## src/rtl/transit_timer.sv

```systemverilog
// transit_timer: measures the time from an ALU start request to the next
// rising edge of an asynchronous gate sensor, in ticks of PRESCALE clocks.
// The result is presented on timer with enable_transit as the completion flag.
module transit_timer #(
    parameter int unsigned PRESCALE    = 50000,
    parameter int unsigned SYNC_STAGES = 2
) (
    input  logic        clk,
    input  logic        reset_n,
    input  logic        start,
    input  logic        sensor_in,
    output logic [15:0] timer,
    output logic        enable_transit,
    output logic        busy,
    output logic        timeout
);

    localparam logic [1:0] ST_IDLE = 2'd0;
    localparam logic [1:0] ST_ARM  = 2'd1;
    localparam logic [1:0] ST_RUN  = 2'd2;
    localparam logic [1:0] ST_DONE = 2'd3;

    localparam logic [15:0] PRESC_LAST = 16'(PRESCALE - 1);

    logic [1:0]             state;
    logic [SYNC_STAGES-1:0] sync_q;
    logic                   sens_prev;
    logic                   sens_rise;
    logic [15:0]            presc;
    logic [15:0]            count;
    logic                   timeout_q;

    // Bring the raw sensor into the clock domain and keep one delayed copy
    always_ff @(posedge clk or negedge reset_n) begin
        if (!reset_n) begin
            sync_q    <= '0;
            sens_prev <= 1'b0;
        end else begin
            sync_q    <= {sync_q[SYNC_STAGES-2:0], sensor_in};
            sens_prev <= sync_q[SYNC_STAGES-1];
        end
    end

    assign sens_rise = sync_q[SYNC_STAGES-1] & ~sens_prev;

    // Measurement sequencer: start always re-arms; RUN ends on a sensor edge or saturation
    always_ff @(posedge clk or negedge reset_n) begin
        if (!reset_n) begin
            state     <= ST_IDLE;
            presc     <= '0;
            count     <= '0;
            timeout_q <= 1'b0;
        end else if (start) begin
            state     <= ST_ARM;
            presc     <= '0;
            count     <= '0;
            timeout_q <= 1'b0;
        end else begin
            case (state)
                ST_IDLE: state <= ST_IDLE;
                // One settling cycle so a sensor already high is not seen as an edge
                ST_ARM:  state <= ST_RUN;
                ST_RUN: begin
                    if (sens_rise) begin
                        // A tick landing on the same edge as the sensor is dropped
                        state     <= ST_DONE;
                        timeout_q <= 1'b0;
                    end else if (presc == PRESC_LAST) begin
                        presc <= '0;
                        if (count == '1) begin
                            state     <= ST_DONE;
                            timeout_q <= 1'b1;
                        end else begin
                            count <= count + 16'd1;
                        end
                    end else begin
                        presc <= presc + 16'd1;
                    end
                end
                ST_DONE: state <= ST_DONE;
                default: state <= ST_IDLE;
            endcase
        end
    end

    assign timer          = count;
    assign timeout        = timeout_q;
    assign enable_transit = (state == ST_DONE);
    assign busy           = (state == ST_ARM) || (state == ST_RUN);

endmodule

```

## config.mk

```make
export PLATFORM = ihp-sg13g2
export DESIGN_NAME = transit_timer
export DESIGN_NICKNAME = d
export VERILOG_FILES = /design/src/rtl/transit_timer.sv
export SDC_FILE = /design/constraint.sdc
export NUM_CORES = 1
export LEC_CHECK = 0
export ABC_AREA = 1
export BUFFER_PORTS_ARGS = -buffer_cell sg13g2_buf_2
export CELL_PAD_IN_SITES_DETAIL_PLACEMENT = 1
export CELL_PAD_IN_SITES_GLOBAL_PLACEMENT = 1
export CORE_MARGIN = 17
export CORE_UTILIZATION = 46
export CTS_CLUSTER_SIZE = 5
export DETAILED_ROUTE_END_ITERATION = 7
export HOLD_SLACK_MARGIN = 0.06
export MAX_ROUTING_LAYER = Metal4
export PLACE_DENSITY = 0.86
export SYNTH_ARGS = -nofsm -noshare
export SYNTH_HDL_FRONTEND = slang
export SYNTH_SLANG_ARGS = --single-unit
```

## constraint.sdc

```tcl
create_clock -name clk -period 1.7 [get_ports clk]
set_clock_uncertainty 0.2 [all_clocks]
set_input_delay 0.17 -clock clk [delete_from_list [all_inputs] [get_ports clk]]
set_output_delay 0.17 -clock clk [all_outputs]
set_load 0.02 [all_outputs]
```

## ihp-sg13g2_excerpts/config.mk

```make
# Some lines of ihp-sg13g2/config.mk
# A value set with ?= is a default, which the design's own settings replace.
export DONT_USE_CELLS += \
sg13g2_lgcp_1 \
sg13g2_sighold \
sg13g2_slgcp_1 \
sg13g2_dfrbp_2
export IO_PLACER_V ?= Metal2
export IO_PLACER_H ?= Metal3
export MIN_ROUTING_LAYER    ?= Metal2
export MAX_ROUTING_LAYER    ?= Metal5
```

## ihp-sg13g2_excerpts/tech.lef

```lef
# Some lines of ihp-sg13g2/lef/sg13g2_tech.lef
LAYER Metal1
  TYPE ROUTING ;
  DIRECTION HORIZONTAL ;
  PITCH 0.42 ;
  WIDTH 0.16 ;
END Metal1
LAYER Metal2
  TYPE ROUTING ;
  DIRECTION VERTICAL ;
  PITCH 0.48 ;
  WIDTH 0.20 ;
END Metal2
LAYER Metal3
  TYPE ROUTING ;
  DIRECTION HORIZONTAL ;
  PITCH 0.42 ;
  WIDTH 0.20 ;
END Metal3
LAYER Metal4
  TYPE ROUTING ;
  DIRECTION VERTICAL ;
  PITCH 0.48 ;
  WIDTH 0.20 ;
END Metal4
LAYER Metal5
  TYPE ROUTING ;
  DIRECTION HORIZONTAL ;
  PITCH 0.42 ;
  WIDTH 0.20 ;
END Metal5
# Some lines of ihp-sg13g2/lef/sg13g2_stdcell.lef
SITE CoreSite
  CLASS CORE ;
  SIZE 0.48 BY 3.78 ;
END CoreSite
```

## ihp-sg13g2_excerpts/setRC.tcl

```tcl
# Some lines of ihp-sg13g2/setRC.tcl
# Resistance in kohm and capacitance in pF, per um of wire. Final timing uses extracted values instead.
set_layer_rc -layer Metal2 -resistance 2.53519E-03 -capacitance 1.69121E-04
set_layer_rc -layer Metal3 -resistance 1.54329E-03 -capacitance 1.82832E-04
set_layer_rc -layer Metal4 -resistance 6.31424E-04 -capacitance 1.66454E-04
set_layer_rc -layer Metal5 -resistance 6.84051E-04 -capacitance 8.57431E-05
set_wire_rc -signal -resistance 2.07259E-03 -capacitance 1.73072E-04
set_wire_rc -clock -resistance 2.48603E-03 -capacitance 1.44812E-04
```

## ihp-sg13g2_excerpts/cells.lib

```liberty
/* Parts of the Liberty data used for synthesis and timing (excerpt, values as in the source).
   Cells: for some kinds of gate, the type with the most total area after synthesis. It also covers
   part of the worst setup path after synthesis. Delay tables are given for some arcs of that path,
   cut to the rows and columns near its slews and loads. Where several tables fit an arc's edges,
   the slowest sets its delay; tables that set no delay on this path are left out. The other tables
   are samples, cut to their first index points. Other cells, attributes and tables are omitted. */
/* ihp-sg13g2/lib/sg13g2_stdcell_typ_1p20V_25C.lib */
library (sg13g2_stdcell_typ_1p20V_25C) {
  delay_model : table_lookup;
  capacitive_load_unit (1,pf);
  leakage_power_unit : "1pW";
  time_unit : "1ns";
  voltage_unit : "1V";
  nom_temperature : 25;
  nom_voltage : 1.2;
  operating_conditions (sg13g2_stdcell_typ_1p20V_25C) {
    process : 1;
    temperature : 25;
    voltage : 1.2;
  }
  power_lut_template (POWER_7x7ds1) {
    variable_1 : input_transition_time;
    variable_2 : total_output_net_capacitance;
  }
  lu_table_template (TIMING_DELAY_7x7ds1) {
    variable_1 : input_net_transition;
    variable_2 : total_output_net_capacitance;
  }
  power_lut_template (passive_POWER_7x1ds1) {
    variable_1 : input_transition_time;
  }
  cell (sg13g2_a21oi_1) {
    area : 9.072;
    cell_leakage_power : 114.477;
    pin (Y) {
      direction : "output";
      function : "!((A1*A2)+B1)";
      max_capacitance : 0.3;
      internal_power () {
        related_pin : "B1";
        rise_power (POWER_7x7ds1) {
          index_1 ("0.0186, 0.0966, 0.174");
          index_2 ("0.001, 0.0234, 0.039");
          values ( \
            "0.00220478, 0.00264468, 0.0026041", \
            "0.00214634, 0.00240001, 0.00244723", \
            "0.00229774, 0.00232475, 0.00238325" \
          );
        }
      }
    }
    pin (A1) {
      direction : "input";
      capacitance : 0.00301392;
    }
    pin (A2) {
      direction : "input";
      capacitance : 0.00304949;
    }
    pin (B1) {
      direction : "input";
      capacitance : 0.00287829;
    }
  }
  cell (sg13g2_buf_8) {
    area : 23.5872;
    pin (X) {
      direction : "output";
      function : "A";
      max_capacitance : 2.4;
      timing () {
        related_pin : "A";
        timing_sense : positive_unate;
        timing_type : combinational;
        cell_rise (TIMING_DELAY_7x7ds1) {
          index_1 ("0.0186, 0.0966, 0.174");
          index_2 ("0.001, 0.1872, 0.312");
          values ( \
            "0.0558704, 0.128711, 0.172578", \
            "0.0936785, 0.167695, 0.211413", \
            "0.118276, 0.194256, 0.23788" \
          );
        }
      }
    }
    pin (A) {
      direction : "input";
      capacitance : 0.00856578;
    }
  }
  cell (sg13g2_dfrbpq_1) {
    area : 48.9888;
    cell_leakage_power : 510.516;
    pin (Q) {
      direction : "output";
      function : "IQ";
      max_capacitance : 0.3;
      timing () {
        related_pin : "CLK";
        timing_sense : non_unate;
        timing_type : rising_edge;
        cell_rise (TIMING_DELAY_7x7ds1) {
          index_1 ("0.0186, 0.0966, 0.174");
          index_2 ("0.001, 0.0234, 0.039");
          values ( \
            "0.156312, 0.221556, 0.264872", \
            "0.193883, 0.259702, 0.303134", \
            "0.219552, 0.28525, 0.328671" \
          );
        }
      }
    }
    pin (CLK) {
      direction : "input";
      capacitance : 0.00276968;
      internal_power () {
        rise_power (passive_POWER_7x1ds1) {
          index_1 ("0.0186, 0.0966");
          values ( \
            "0.0110468, 0.0106605" \
          );
        }
      }
    }
    pin (D) {
      direction : "input";
      capacitance : 0.00141962;
    }
    pin (RESET_B) {
      direction : "input";
      capacitance : 0.00508666;
    }
    ff (IQ,IQN) {
      clear : "RESET_B'";
      clocked_on : "CLK";
      next_state : "D";
    }
  }
  cell (sg13g2_inv_1) {
    area : 5.4432;
    cell_leakage_power : 63.0032;
    pin (Y) {
      direction : "output";
      function : "!(A)";
      max_capacitance : 0.3;
    }
    pin (A) {
      direction : "input";
      capacitance : 0.00286745;
    }
  }
  cell (sg13g2_mux2_1) {
    area : 18.144;
    pin (X) {
      direction : "output";
      function : "(!S*A0)+(S*A1)";
      max_capacitance : 0.3;
      timing () {
        related_pin : "S";
        timing_sense : negative_unate;
        timing_type : combinational;
        when : "(A0 * !A1)";
        cell_fall (TIMING_DELAY_7x7ds1) {
          index_1 ("0.0186, 0.0966");
          index_2 ("0.001, 0.0234");
          values ( \
            "0.138607, 0.204684", \
            "0.171992, 0.237997" \
          );
        }
      }
    }
    pin (A0) {
      direction : "input";
      capacitance : 0.00278055;
    }
    pin (A1) {
      direction : "input";
      capacitance : 0.00288461;
    }
    pin (S) {
      direction : "input";
      capacitance : 0.00505031;
    }
  }
  cell (sg13g2_nand2_2) {
    area : 10.8864;
    pin (Y) {
      direction : "output";
      function : "!(A*B)";
      max_capacitance : 0.6;
      timing () {
        related_pin : "A";
        timing_sense : negative_unate;
        timing_type : combinational;
        cell_rise (TIMING_DELAY_7x7ds1) {
          index_1 ("0.0186, 0.0966, 0.174");
          index_2 ("0.001, 0.0468, 0.078");
          values ( \
            "0.0204448, 0.0866931, 0.130066", \
            "0.0389719, 0.129352, 0.17423", \
            "0.0479238, 0.162963, 0.213153" \
          );
        }
      }
    }
    pin (A) {
      direction : "input";
      capacitance : 0.00559162;
    }
    pin (B) {
      direction : "input";
      capacitance : 0.00571313;
    }
  }
  cell (sg13g2_nand3_1) {
    area : 9.072;
    pin (Y) {
      direction : "output";
      function : "!(A*B*C)";
      max_capacitance : 0.3;
      timing () {
        related_pin : "A";
        timing_sense : negative_unate;
        timing_type : combinational;
        cell_fall (TIMING_DELAY_7x7ds1) {
          index_1 ("0.0186, 0.0966, 0.174");
          index_2 ("0.001, 0.0234");
          values ( \
            "0.0439296, 0.180243", \
            "0.0694206, 0.217081", \
            "0.0856332, 0.252329" \
          );
        }
      }
    }
    pin (A) {
      direction : "input";
      capacitance : 0.00287977;
    }
    pin (B) {
      direction : "input";
      capacitance : 0.00300949;
    }
    pin (C) {
      direction : "input";
      capacitance : 0.00297917;
    }
  }
  cell (sg13g2_nor2_1) {
    area : 7.2576;
    cell_leakage_power : 82.9235;
    pin (Y) {
      direction : "output";
      function : "!(A+B)";
      max_capacitance : 0.3;
    }
    pin (A) {
      direction : "input";
      capacitance : 0.00304068;
    }
    pin (B) {
      direction : "input";
      capacitance : 0.00291906;
    }
  }
  cell (sg13g2_nor3_1) {
    area : 9.072;
    pin (Y) {
      direction : "output";
      function : "!(A+B+C)";
      max_capacitance : 0.3;
      timing () {
        related_pin : "C";
        timing_sense : negative_unate;
        timing_type : combinational;
        cell_rise (TIMING_DELAY_7x7ds1) {
          index_1 ("0.0966, 0.174, 0.3294");
          index_2 ("0.001, 0.0234");
          values ( \
            "0.079928, 0.28532", \
            "0.0963977, 0.315647", \
            "0.11943, 0.375461" \
          );
        }
      }
    }
    pin (A) {
      direction : "input";
      capacitance : 0.00301098;
    }
    pin (B) {
      direction : "input";
      capacitance : 0.00302226;
    }
    pin (C) {
      direction : "input";
      capacitance : 0.00289876;
    }
  }
  cell (sg13g2_nor3_2) {
    area : 16.3296;
    pin (Y) {
      direction : "output";
      function : "!(A+B+C)";
      max_capacitance : 0.6;
      timing () {
        related_pin : "C";
        timing_sense : negative_unate;
        timing_type : combinational;
        cell_rise (TIMING_DELAY_7x7ds1) {
          index_1 ("0.0966, 0.174");
          index_2 ("0.001, 0.0468, 0.078");
          values ( \
            "0.0695274, 0.282839, 0.420789", \
            "0.0837911, 0.313448, 0.451341" \
          );
        }
      }
    }
    pin (A) {
      direction : "input";
      capacitance : 0.00575969;
    }
    pin (B) {
      direction : "input";
      capacitance : 0.0057518;
    }
    pin (C) {
      direction : "input";
      capacitance : 0.00557185;
    }
  }
}
```

# Word level (Yosys, flattened, before mapping)
# Index checks and enable logic that the tools add are counted.
[word_totals]
regBits = 38
inputBits = 4
elab_cells = 48
[classes]
n_addsub = 2
eq_ne = 9
mux = 19
bitwise_logic = 2
reduce_logical = 10
[ops]
columns = ["operator", "n"]
rows = [
  ["two-way mux 16 bit", 9],
  ["adder 16 x 1 -> 16 bit, second input constant", 2],
  ["== test 16 bit, second input constant", 2],
  ["two-way mux 2 bit", 4],
  ["inequality test 4 bit, second input constant", 2],
  ["case mux 2 bit (4 select lines)", 1],
  ["nonzero test 3 bit", 2],
  ["two-way mux 1 bit", 5],
  ["== test 2 bit, second input constant", 2],
  ["inequality test 2 bit, second input constant", 2],
  ["AND reduction 2 bit", 2],
  ["AND reduction 4 bit", 1],
  ["nonzero test 2 bit", 2],
  ["AND reduction 3 bit", 1],
  ["== test 2 x 1 -> 1 bit, second input constant", 1],
  ["zero test 2 bit", 1],
  ["bitwise AND 1 bit", 1],
  ["logical OR 1 bit", 1],
  ["inverter 1 bit", 1],
]

# Longest topological paths before layout
[logic_depth]
depth_word = 6
ltp_mapped = 11

# Worst setup path after synthesis
# Ideal clock, no wire load.
[synth_path]
kind = "register -> register"
startpoint = "reg count[1], in the netlist timer[1]"
endpoint = "reg count[8], in the netlist timer[8]"
t_arrival_ns = 1.191
required_time_ns = 1.378
slack_ns = 0.187
stages_incl_launch_ff = 9
n_path_buf = 1
period_less_slack_ns = 1.513
path_cell_list = "dfrbpq_1 > nand3_1 > nor3_1 > nand3_1 > nor3_2 > nand3_1 > nand2_2 > buf_8 > mux2_1"
[synth_via]
elab_chain_cells = 6
word_cells_on_any_way = 9
cone_classes = "add/sub (1); eq/ne (2); mux (5); reduce/logical (1)"
[synth_rtl]
columns = ["element", "line_no", "rtl"]
rows = [
  ["start: declaration", "30", "logic [15:0] count;"],
  ["start signal: assignment", "74", "count <= count + 16'd1;"],
  ["adder 16 x 1 -> 16 bit", "74", ""],
  ["two-way mux 16 bit", "70", "if (count == '1) begin"],
  ["two-way mux 16 bit", "68", "end else if (presc == PRESC_LAST) begin"],
  ["two-way mux 16 bit", "64", "if (sens_rise) begin"],
  ["two-way mux 16 bit", "59", "case (state)"],
  ["two-way mux 16 bit", "53", "end else if (start) begin"],
]
# Several ways; a longest one is shown, not always the timed one. The select of a mux whose other input is x is not followed.
# A chain may end at the register's enable or synchronous reset.

# Final worst setup path
[layout_path]
startpoint = "reg presc[0]"
endpoint = "reg presc[13]"
[layout_via]
elab_chain_cells = 5
word_cells_on_any_way = 6
cone_classes = "add/sub (1); eq/ne (1); mux (4)"
[layout_rtl]
columns = ["element", "line_no", "rtl"]
rows = [
  ["start: declaration", "29", "logic [15:0] presc;"],
  ["start signal: assignment", "77", "presc <= presc + 16'd1;"],
  ["adder 16 x 1 -> 16 bit or == test 16 bit (tied branches)", "77, 68", ""],
  ["two-way mux 16 bit (*)", "68", ""],
  ["two-way mux 16 bit (*)", "64", ""],
  ["two-way mux 16 bit (*)", "59", ""],
  ["two-way mux 16 bit (*)", "53", ""],
]
# Every way passes the cells marked *; elsewhere a longest branch is shown, timed or not. The select of a mux whose other input is x is not followed.

# The excerpt's cells in the synthesized netlist
[synth_cells_by_type]
columns = ["cell", "n", "total_area_um2"]
rows = [
  ["dfrbpq_1", 38, 1861.6],
  ["a21oi_1", 27, 244.9],
  ["inv_1", 36, 196.0],
  ["nor2_1", 27, 196.0],
  ["nand3_1", 16, 145.2],
  ["nor3_1", 13, 117.9],
  ["nor3_2", 5, 81.6],
  ["nand2_2", 4, 43.5],
  ["buf_8", 1, 23.6],
  ["mux2_1", 1, 18.1],
  ["other types (16)", 65, 606.0],
  ["total", 233, 3534.5],
]

# Slew, load and delay along the worst setup path after synthesis
# Ideal clock, no wire load.
[synth_path_start]
kind = "register -> register"
launch_clk_at_ns = 0.0000
[synth_arcs]
columns = ["cell", "pins", "edge_in_out", "input_slew_ns", "load_cap_pF", "cell_delay_ns"]
rows = [
  ["dfrbpq_1", "CLK -> Q", "rise -> rise", 0.0000, 0.0344, 0.2430],
  ["nand3_1", "C -> Y", "rise -> fall", 0.1472, 0.0120, 0.1661],
  ["nor3_1", "C -> Y", "fall -> rise", 0.1336, 0.0029, 0.1059],
  ["nand3_1", "A -> Y", "rise -> fall", 0.0941, 0.0084, 0.1175],
  ["nor3_2", "C -> Y", "fall -> rise", 0.1032, 0.0119, 0.1220],
  ["nand3_1", "A -> Y", "rise -> fall", 0.1208, 0.0083, 0.1248],
  ["nand2_2", "A -> Y", "fall -> rise", 0.1065, 0.0183, 0.0755],
  ["buf_8", "A -> X", "rise -> rise", 0.0636, 0.0328, 0.0902],
  ["mux2_1", "S -> X", "rise -> fall", 0.0317, 0.0014, 0.1455],
]
[synth_capture]
t_arrival_ns = 1.1907
required_time_ns = 1.3778
slack_ns = 0.1870

==> impl_metrics.py <==
metrics = {
    "synthesis": {
        "syn-num-nets": 237,
        "ys_seq_elements": 38,
        "synthTopCellsByArea": "dfrbpq_1, a21oi_1, inv_1",
        "yosysSeqAreaShare": 0.527,
        "syn_avg_cell_area_um2": 15.2,
        "netlist_area_mm2": 0.00353,
        "yosysUniqueCellTypes": 26,
        "yosysWarnings": 1,
        "syn_inst": 233,
        "yosys.area.top_type": "dfrbpq_1",
        "yosysTopAreaCellShare": 0.527,
    },
    "timing": {
        "tightestPinTransition_ns": 0.226,
        "max_slew_margin": 0.910,
        "setup_violations": 0,
        "final.setup.tns_ns": 0,
        "slew_violations": 0,
        "min_period_ns": 1.60,
        "layout_worst_path_cycle_share": 0.944,
        "hold_violations": 0,
        "setup_ws_ns": 0.0958,
        "fmax_mhz": 623,
        "drv_fanout": 0,
    },
    "clock_network": {
        "htreeDepth": 3,
        "cts_buffer_depth": 2,
        "clkSinkCount": 38,
        "clk_pin_slew_ns": 0.04,
        "cts_tree": "built",
        "cts_buffers": 9,
        "clockRootBuffer": "buf_4",
        "clock_latency_ns": 0.23,
    },
    "place": {
        "dp_hpwl_um": 4760,
        "post-place-cells": 272,
        "gp_congestion": 0.585,
        "io_buffers": 22,
        "place_ws_ns": 0.0917,
    },
    "grt": {
        "grt_util_all_layers": 0.0897,
        "grt_pass1_vias": 1861,
        "antenna_found_initial": 0,
        "overflow": 0,
        "grt_pass1_wl_um": 10700,
        "grt_max_degree": 9,
    },
    "drt": {
        "drt_wl_total_um": 6600,
        "avgRoutedWirePerCell_um": 21.9,
        "vias": 1741,
        "drc": 0,
        "via_per_inst": 5.78,
        "route.metal3.wl_um": 2670,
        "wl_metal4_um": 114,
        "drt_iter0_drc": 61,
        "first_pass_iters": 5,
        "antenna_left": 0,
        "wl_metal2_um": 3820,
    },
    "finish": {
        "diodes": 0,
        "nFillCells": 521,
        "syn2layout_area_growth_pct": 18.0,
        "layout.cells.non_filler": 301,
        "drive_gt1_frac": 0.173,
        "layout.nets": 305,
    },
    "setup_path": {
        "r2r-start": "presc[0]",
        "startpoint_type": "flop",
        "critPathTopFamily": "simple AND/OR/NAND/NOR gates",
        "cp_num_buf_inv": 1,
        "path_class": "reg -> reg",
        "max_stage_delay_ns": 0.20,
        "r2r_cells": 11,
        "crit_path_cell_trace": "nand3_1 -> nor2b_2 -> nand2_2 -> nor3_2 -> nand2_2 -> nor2_2 -> nand3_1 -> buf_4 -> nor3_2 -> nor2_1 -> nor2_1",
        "crit_slowest_cell": "dfrbpq_1",
        "r2r_setup_slack_ns": 0.1,
        "cp.depth": 11,
        "worstSetupEndpointType": "flop",
        "crit_arrival_ns": 1.51,
        "path_max_fanout": 4,
        "crit_required_ns": 1.60,
        "r2r_end": "presc[13]",
    },
    "floorplan": {
        "dieArea_mm2": 0.0148,
        "io_pins": 23,
        "start_util": 0.487,
        "rows": 22,
        "die_h_um": 122,
        "nWellTaps": 0,
        "coreArea_mm2": 0.00726,
        "die_w_um": 122,
    },
    "worst_hold_path": {
        "holdCritStartpoint": "timeout",
        "hold_path.class": "reg -> reg",
        "whs_endpoint": "timeout",
        "holdPathStages": 2,
    },
    "job": {
        "cap_violations": 0,
    },
    "power_and_ir_drop": {
        "p_leak_nw": 177,
        "total_power_mw": 1.79,
        "p_per_area_mw_per_mm2": 428,
        "max-vdd-ir-drop_v": 0.00258,
    },
    "run_status": {
        "run_status": "complete, no violations",
    },
}
## worst max-delay path by stage
stage | slack [ns] | from | to
final | 0.1 | presc[0] | presc[13]
after floorplan | 0.19 | timer[1] | timer[8]
after CTS | 0.06 | timer[1] | timer[1]
after detailed placement | 0.09 | timer[1] | timer[1]
after global placement | 0.16 | presc[0] | presc[12]
after global routing | -0.06 | presc[0] | presc[14]
## area by class of cell
cell class	instances	area (um^2)	share of cell area
Sequential cell	38	1860	0.446
Multi-Input combinational cell	152	1410	0.337
Timing Repair Buffer	62	552	0.132
Inverter	38	210	0.0505
Clock buffer	9	131	0.0313
Clock inverter	2	10.9	0.00261
## cells in the final DEF (no fill, tap or decap), types with 2 or more instances in the layout
cell type	netlist	routed
nor3_1	13	13
buf_1	3	32
o21ai_1	15	15
nor2_2	1	2
nor2b_2	3	3
a21oi_2	2	2
nand4_1	2	2
dlygate4sd3_1	0	5
nand3_1	16	16
buf_2	0	23
nor2b_1	2	2
nor2_1	27	26
nor4_1	3	3
a221oi_1	2	2
a21oi_1	27	27
nand2_2	4	4
dfrbpq_1	38	38
buf_4	1	11
inv_2	2	2
nor3_2	5	5
inv_1	36	38
nand2_1	22	22
nand2b_1	3	3
nand3b_1	2	2
## worst min-delay path, stage by stage (launching register included)
cell      delay (ns)
dfrbpq_1        0.18
a21oi_1         0.05
nor2_1          0.03
## power breakdown
part           switching (mW)  total [mW]  internal, mW
Combinational          0.0839       0.133        0.0493
Clock                   0.201       0.398         0.197
Sequential             0.0172        1.25          1.24
## through the flow
stage	utilization	cell area (um^2)	hold WS [ns]
final	0.574	4170	0.0933
after global routing	0.574	4170	0.125
after CTS	0.559	4060	0.0953
after detailed placement	0.528	3840	-0.0152
after global placement	0.528	3840	-0.0147
after floorplan	-	3530	-0.0164
## cells in the mapped netlist
cell / n
a221oi_1: 2
nand2b_1: 3
mux2_1: 1
inv_1: 36
dfrbpq_1: 38
nand4_1: 2
nand3b_1: 2
nand3_1: 16
nor2b_2: 3
buf_4: 1
xor2_1: 1
nor2b_1: 2
nand2_1: 22
buf_1: 3
and3_1: 1
a21oi_2: 2
inv_2: 2
o21ai_1: 15
nor4_1: 3
nor2_1: 27
nor3_1: 13
nor3_2: 5
buf_8: 1
nor2_2: 1
a21oi_1: 27
nand2_2: 4
## flip-flops by register name, summed over array words and instances, names as in the netlist
signal     count
timer         16
timeout        1
sync_q         2
presc         16
sens_prev      1
state          2
## logic make-up after synthesis
logic type             share of synthesized area
AO/OA/AOI/OAI                              0.124
XOR/XNOR                                 0.00411
buffers and inverters                     0.0765
AND/OR/NAND/NOR                            0.263
multiplexers                             0.00513
flip-flops                                 0.527
## metal layers
| metal | part of all wire | vias up | global-route usage |
|---|---|---|---|
| Metal3 | 0.40 | 21 | 0.0977 |
| Metal2 | 0.58 | 787 | 0.169 |
| Metal1 | - | 933 | - |
| Metal4 | 0.017 | 0 | 0 |
| Metal5 | 0 | - | - |
## timing repair
action | 4_1_cts | 5_1_grt
setup endpoints to repair | 0 | 9
hold endpoints to repair | 12 | 0
setup buffers | 0 | 13
gates resized for setup | 0 | 2
hold buffers | 5 | 0
No activity file was read; power rests on OpenSTA's default activity.
